<file path="src/rtl/stack_bus_upstream_arb.sv">
// stack_bus_upstream_arb: round-robin, packet-atomic arbiter from the PE array onto one registered upstream port.
// Optional parity output is enabled by defining STACK_BUS_UPSTREAM_PARITY_EN.
module stack_bus_upstream_arb #(
    parameter int NUM_PE        = 16,
    parameter int ID_W          = 4,
    parameter int DATA_W        = 64,
    parameter int MAX_PKT_BEATS = 256
) (
    input  logic                     clk,
    input  logic                     reset_poweron,
    input  logic [NUM_PE-1:0]        pe__stu__valid,
    input  logic [2*NUM_PE-1:0]      pe__stu__cntl,
    input  logic [DATA_W*NUM_PE-1:0] pe__stu__data,
    output logic [NUM_PE-1:0]        stu__pe__ready,
    output logic                     stu__sys__valid,
    output logic [1:0]               stu__sys__cntl,
    output logic [ID_W-1:0]          stu__sys__peId,
    output logic [DATA_W-1:0]        stu__sys__data,
    input  logic                     sys__stu__ready,
    output logic                     stu__sys__error
`ifdef STACK_BUS_UPSTREAM_PARITY_EN
    ,
    output logic                     stu__sys__parity
`endif
);
    localparam int CNT_W = (MAX_PKT_BEATS > 1) ? $clog2(MAX_PKT_BEATS) : 1;

    typedef enum logic [1:0] {IDLE, PKT, GAP} state_t;

    state_t            state;
    logic [ID_W-1:0]   gnt;
    logic [ID_W-1:0]   rr_ptr;
    logic [ID_W-1:0]   search_idx;
    logic [ID_W-1:0]   cur_idx;
    logic [ID_W:0]     cand;
    logic [CNT_W-1:0]  beat_cnt;
    logic              found;
    logic              active;
    logic              load_ok;
    logic              sel_valid;
    logic              accept;
    logic              first_beat;
    logic              frame_err;
    logic              overlen;
    logic              release_pkt;
    logic [1:0]        sel_cntl;
    logic [1:0]        out_cntl;
    logic [DATA_W-1:0] sel_data;

    // Rotating priority search starting just after the last released PE.
    always_comb begin
        found      = 1'b0;
        search_idx = '0;
        cand       = '0;
        for (int k = 1; k <= NUM_PE; k++) begin
            cand = {1'b0, rr_ptr} + (ID_W+1)'(k);
            if (cand >= (ID_W+1)'(NUM_PE)) begin
                cand = cand - (ID_W+1)'(NUM_PE);
            end
            if (!found && pe__stu__valid[cand[ID_W-1:0]]) begin
                found      = 1'b1;
                search_idx = cand[ID_W-1:0];
            end
        end
    end

    assign load_ok     = !stu__sys__valid || sys__stu__ready;
    assign active      = (state == PKT) || ((state == IDLE) && found);
    assign cur_idx     = (state == IDLE) ? search_idx : gnt;
    assign sel_valid   = pe__stu__valid[cur_idx];
    assign sel_cntl    = pe__stu__cntl[2*cur_idx +: 2];
    assign sel_data    = pe__stu__data[DATA_W*cur_idx +: DATA_W];
    assign accept      = reset_poweron && active && load_ok && sel_valid;
    assign first_beat  = (beat_cnt == '0);
    assign frame_err   = first_beat ? !sel_cntl[0] : sel_cntl[0];
    assign overlen     = (beat_cnt == CNT_W'(MAX_PKT_BEATS-1)) && !sel_cntl[1];
    assign out_cntl    = overlen ? 2'b10 : sel_cntl;
    assign release_pkt = accept && (sel_cntl[1] || overlen);
    assign stu__sys__error = accept && (frame_err || overlen);

    // Only the granted PE sees ready; reset forces every ready low.
    always_comb begin
        stu__pe__ready = '0;
        if (reset_poweron && active) begin
            stu__pe__ready[cur_idx] = load_ok;
        end
    end

    always_ff @(posedge clk or negedge reset_poweron) begin
        if (!reset_poweron) begin
            state           <= IDLE;
            gnt             <= '0;
            rr_ptr          <= ID_W'(NUM_PE-1);
            beat_cnt        <= '0;
            stu__sys__valid <= 1'b0;
            stu__sys__cntl  <= '0;
            stu__sys__peId  <= '0;
            stu__sys__data  <= '0;
`ifdef STACK_BUS_UPSTREAM_PARITY_EN
            stu__sys__parity <= 1'b0;
`endif
        end else begin
            case (state)
                IDLE: begin
                    if (found) begin
                        gnt   <= search_idx;
                        state <= PKT;
                    end
                end
                PKT: begin
                end
                GAP: begin
                    state <= IDLE;
                end
                default: begin
                    state <= IDLE;
                end
            endcase

            // A release (EOP or forced) overrides the IDLE->PKT move for single-beat packets.
            if (release_pkt) begin
                rr_ptr   <= cur_idx;
                beat_cnt <= '0;
                state    <= GAP;
            end else if (accept) begin
                beat_cnt <= beat_cnt + 1'b1;
            end

            if (accept) begin
                stu__sys__valid <= 1'b1;
                stu__sys__cntl  <= out_cntl;
                stu__sys__peId  <= cur_idx;
                stu__sys__data  <= sel_data;
`ifdef STACK_BUS_UPSTREAM_PARITY_EN
                stu__sys__parity <= ^{out_cntl, cur_idx, sel_data};
`endif
            end else if (sys__stu__ready) begin
                stu__sys__valid <= 1'b0;
            end
        end
    end
endmodule
</file>
<file path="config.mk">
export PLATFORM = ihp-sg13g2
export DESIGN_NAME = stack_bus_upstream_arb
export DESIGN_NICKNAME = d
export VERILOG_FILES = /design/src/rtl/stack_bus_upstream_arb.sv
export SDC_FILE = /design/constraint.sdc
export NUM_CORES = 1
export LEC_CHECK = 0
export ABC_AREA = 1
export BUFFER_PORTS_ARGS = -buffer_cell sg13g2_buf_1
export CORE_AREA = 17 17 381 384
export DETAILED_ROUTE_END_ITERATION = 6
export DIE_AREA = 0 0 398 401
export GPL_TIMING_DRIVEN = 0
export PLACE_DENSITY = 0.4
export RECOVER_POWER = 50
export SLEW_MARGIN = 15
export SYNTH_ARGS = -nofsm -noshare
export SYNTH_HDL_FRONTEND = slang
export SYNTH_SLANG_ARGS = --single-unit
</file>
<file path="constraint.sdc">
create_clock -name clk -period 3.4 [get_ports clk]
set_clock_uncertainty 0.05 [all_clocks]
set_input_delay 0.34 -clock clk [delete_from_list [all_inputs] [get_ports clk]]
set_output_delay 0.34 -clock clk [all_outputs]
set_load 0.005 [all_outputs]
</file>
==> run_results.csv <==
group,metric,value,unit
status,outcome,"complete, but fails checks",
status,violations,"max-fanout violations, negative setup slack",
cts,cts_buffer_depth,2,
cts,cts_buffers,17,
sta,setup_viol,103,
die,pin_count,1163,
detailed_routing,vias,23350,
cts,cts_root_buffer,"buf_16",
global_route,grt_pass1_wl,255500,um
global_route,grtUsagemetal3,27.87,%
die,dieArea,0.1596,mm2
die,std_cell_rows,96,
global_route,grt_max_degree,17,
synth,synth_area_per_cell,11.34,um2
global_route,gr-total-overflow,0,
cts,cts_max_level,4,
synth,syn_area,0.02194,mm2
sta,hold_violations,0,
global_route,grt_antenna_before_repair,47,
worst_setup_path,worstReg2RegStart,"rr_ptr[2]",
global_route,grt_pass1_vias,22880,
worst_setup_path,cpMaxStageDelayCell,"dfrbpq_2",
cells_and_area,syn_to_final_growth,82.91,%
worst_setup_path,critPathBufInv,13,
die,num_tap_cells,0,
detailed_routing,metal2Wirelength,90440,um
sta,rsz0062_at_grt,"yes",
sta,post-route-min-period,3989,ps
global_route,grt_use_metal2,35.15,%
detailed_routing,drt_wl_total,205000,um
cells_and_area,drive_gt1_share,22.48,%
worst_setup_path,crit_family,"simple AND/OR/NAND/NOR gates",
sta,worst_pin_slew,397.6,ps
cts,tritoncts,"done",
cells_and_area,nFillCells,9417,
sta,drv_fanout,2,
worst_setup_path,ff2ff_path_depth,45,
die,coreArea,0.1319,mm2
global_route,busiest_layer,"Metal2",
die,fp.dieW,398,um
worst_setup_path,cp_max_fo,8,
die,die_height,401,um
detailed_routing,dr.pass1.iters,5,
synth,yosys_register_bits,89,
worst_setup_path,start_kind,"flip-flop",
sta,finalMaxSlewViolations,0,
die,start_util,16.64,%
sta,fin_ws,-588.6,ps
worst_setup_path,cp.required,3010,ps
hold_path,holdPathStages,2,
sta,slew_headroom,84.14,%
worst_setup_path,cp_common_cell,"nand2_2",
sta,fin_hold_ws,236.0,ps
place,gp_congestion,0.7402,
sta,finalCritPeriodShare,117.3,%
detailed_routing,drc,0,
synth,synth.top_cell.area_share,25.39,%
cts,clock_latency,240,ps
synth,ys_warn_count,1,
detailed_routing,route.metal4.wl,14760,um
job,drv_cap,0,
detailed_routing,drt_iter0_drc,2353,
synth,netlist_instances,1935,
detailed_routing,wire_per_inst,58.04,um
worst_setup_path,r2r_setup_slack,-550,ps
cells_and_area,fin_nets,4580,
worst_setup_path,crit_arrival,3600,ps
synth,yosysUniqueCellTypes,33,
place,dp_hpwl,180300,um
detailed_routing,route.metal3.wl,98470,um
hold_path,worstHoldStart,"stu__sys__peId[2]",
global_route,use_metal4,1.645,%
worst_setup_path,crit_type,"reg -> out",
cts,clk_pin_slew_worst_paths,30,ps
synth,synth_area_leaders,"a22oi_1 25%, dfrbpq_1 20%, a21oi_1 14%",
worst_setup_path,end_kind,"primary output",
synth,synth_fp_nets,3010,
worst_setup_path,rr_endpoint,"gnt[1]",
hold_path,min_path_type,"reg -> reg",
synth,synthFlopType,"dfrbpq_1",
global_route,track_usage,16.03,%
cts,postCtsHoldBufs,0,
synth,synth_top_area_cell,"a22oi_1",
place,port_buffers,1162,
synth,ys_seq_area_share,19.89,%
cts,cts_num_sinks,89,
sta,fmax,0.2507,GHz
cells_and_area,postLayoutCellArea,0.04013,mm2
detailed_routing,viasPerCell,6.612,
hold_path,worstHoldEndpoint,"stu__sys__peId[2]",
worst_setup_path,max_stage_delay,200,ps
place,placed_area,0.03177,mm2
detailed_routing,drtAntennaViolNets,0,
[routing by layer]
layer   vias up  part of all wire (%)
Metal3     1394                    48
Metal1    10380                     -
Metal2    11480                    44
Metal5        -                  0.63
Metal4      100                   7.2
[flip-flops by register name, summed over array words and instances (netlist names)]
register and cells:
beat_cnt 8, rr_ptr 4, stu__sys__cntl 2, gnt 4
state 2, stu__sys__valid 1, stu__sys__peId 4, stu__sys__data 64
[stage by stage]
step / setup WS [ps] / utilization (%) / TNS, ps / std cells
after global routing: -898.7 / 30.42 / -69160 / 3528
after global placement: -871.3 / 23.04 / -55790 / 3097
after CTS: -650.8 / 29.58 / -50630 / 3500
final: -588.6 / 30.43 / -39330 / 3531
after detailed placement: -2501 / 24.09 / -197750 / 3289
after floorplan: 289.0 / - / 0 / 1935
[layout by cell type, fill, tap and decap left out, drive strengths merged, types with 2 or more instances in the layout]
cell,Yosys,layout
a21oi,343,343
a22oi,513,513
and2,70,70
and3,3,3
antennanp,0,21
buf,192,1760
dfrbpq,89,89
inv,63,70
nand2,201,201
nand2b,8,8
nand3,90,90
nand3b,2,2
nand4,6,6
nor2,291,291
nor2b,12,12
nor3,10,10
o21ai,23,23
xnor2,12,12
xor2,2,2
[worst min-delay path, cell delays in order, from the launching register on]
cell	delay, ps
dfrbpq_1	170
nand2_1	40
o21ai_1	40
[final cells by class]
type	instances	area (um2)	share of cell area, %
multi-input combinational	1591	16110	40.15
timing repair buffer	1563	14940	37.22
sequential	89	4364	10.87
buffer	180	3369	8.396
clock buffer	17	771.1	1.922
inverter	63	424.6	1.058
antenna	21	114.3	0.2848
clock inverter	7	38.10	0.09495
[how the worst max path moves through the flow]
stage,start,endpoint,slack (ps),cells past startpoint
floorplan,rr_ptr[0],stu__sys__error,290,35
global placement,rr_ptr[2],stu__sys__data[55],-870,30
detailed placement,rr_ptr[0],stu__sys__data[34],-2500,38
CTS,rr_ptr[0],stu__sys__error,-650,35
global route,rr_ptr[0],stu__sys__error,-900,38
finish,rr_ptr[2],stu__sys__error,-590,38
[synth_stat cells (2+ instances only)]
cell type	instances
nor2b_1	12
buf_4	31
nor3_2	4
inv_2	2
dfrbpq_1	89
and2_1	70
and3_1	3
inv_1	61
o21ai_1	23
xnor2_1	12
nand2_1	178
buf_2	113
nor2_2	28
xor2_1	2
nand3b_1	2
nor3_1	6
buf_8	29
a22oi_1	513
buf_1	16
nand3_1	90
buf_16	3
nand2_2	23
nand2b_1	7
a21oi_1	342
nand4_1	6
nor2_1	263
[logic make-up (layout without fill, tap and decap cells)]
group           count (synthesis)  in the layout  synth area share (%)
compound gates                881            881                 40.69
simple gates                  695            695                 25.83
buf+inv                       255           1830                 12.58
flops                          89             89                 19.89
xor+xnor                       14             14                0.9271
mux                             1              1               0.08277
other cells                     0             21                     0
[what timing repair did]
item | in CTS | in global routing
pin swaps | 135 | 64
endpoints found under the setup margin | 102 | 103
gates resized for setup | 725 | 186
setup buffers | 199 | 40
Power is not shown: default switching activity piles up to over one toggle a cycle in this logic, so the estimate is an artifact.
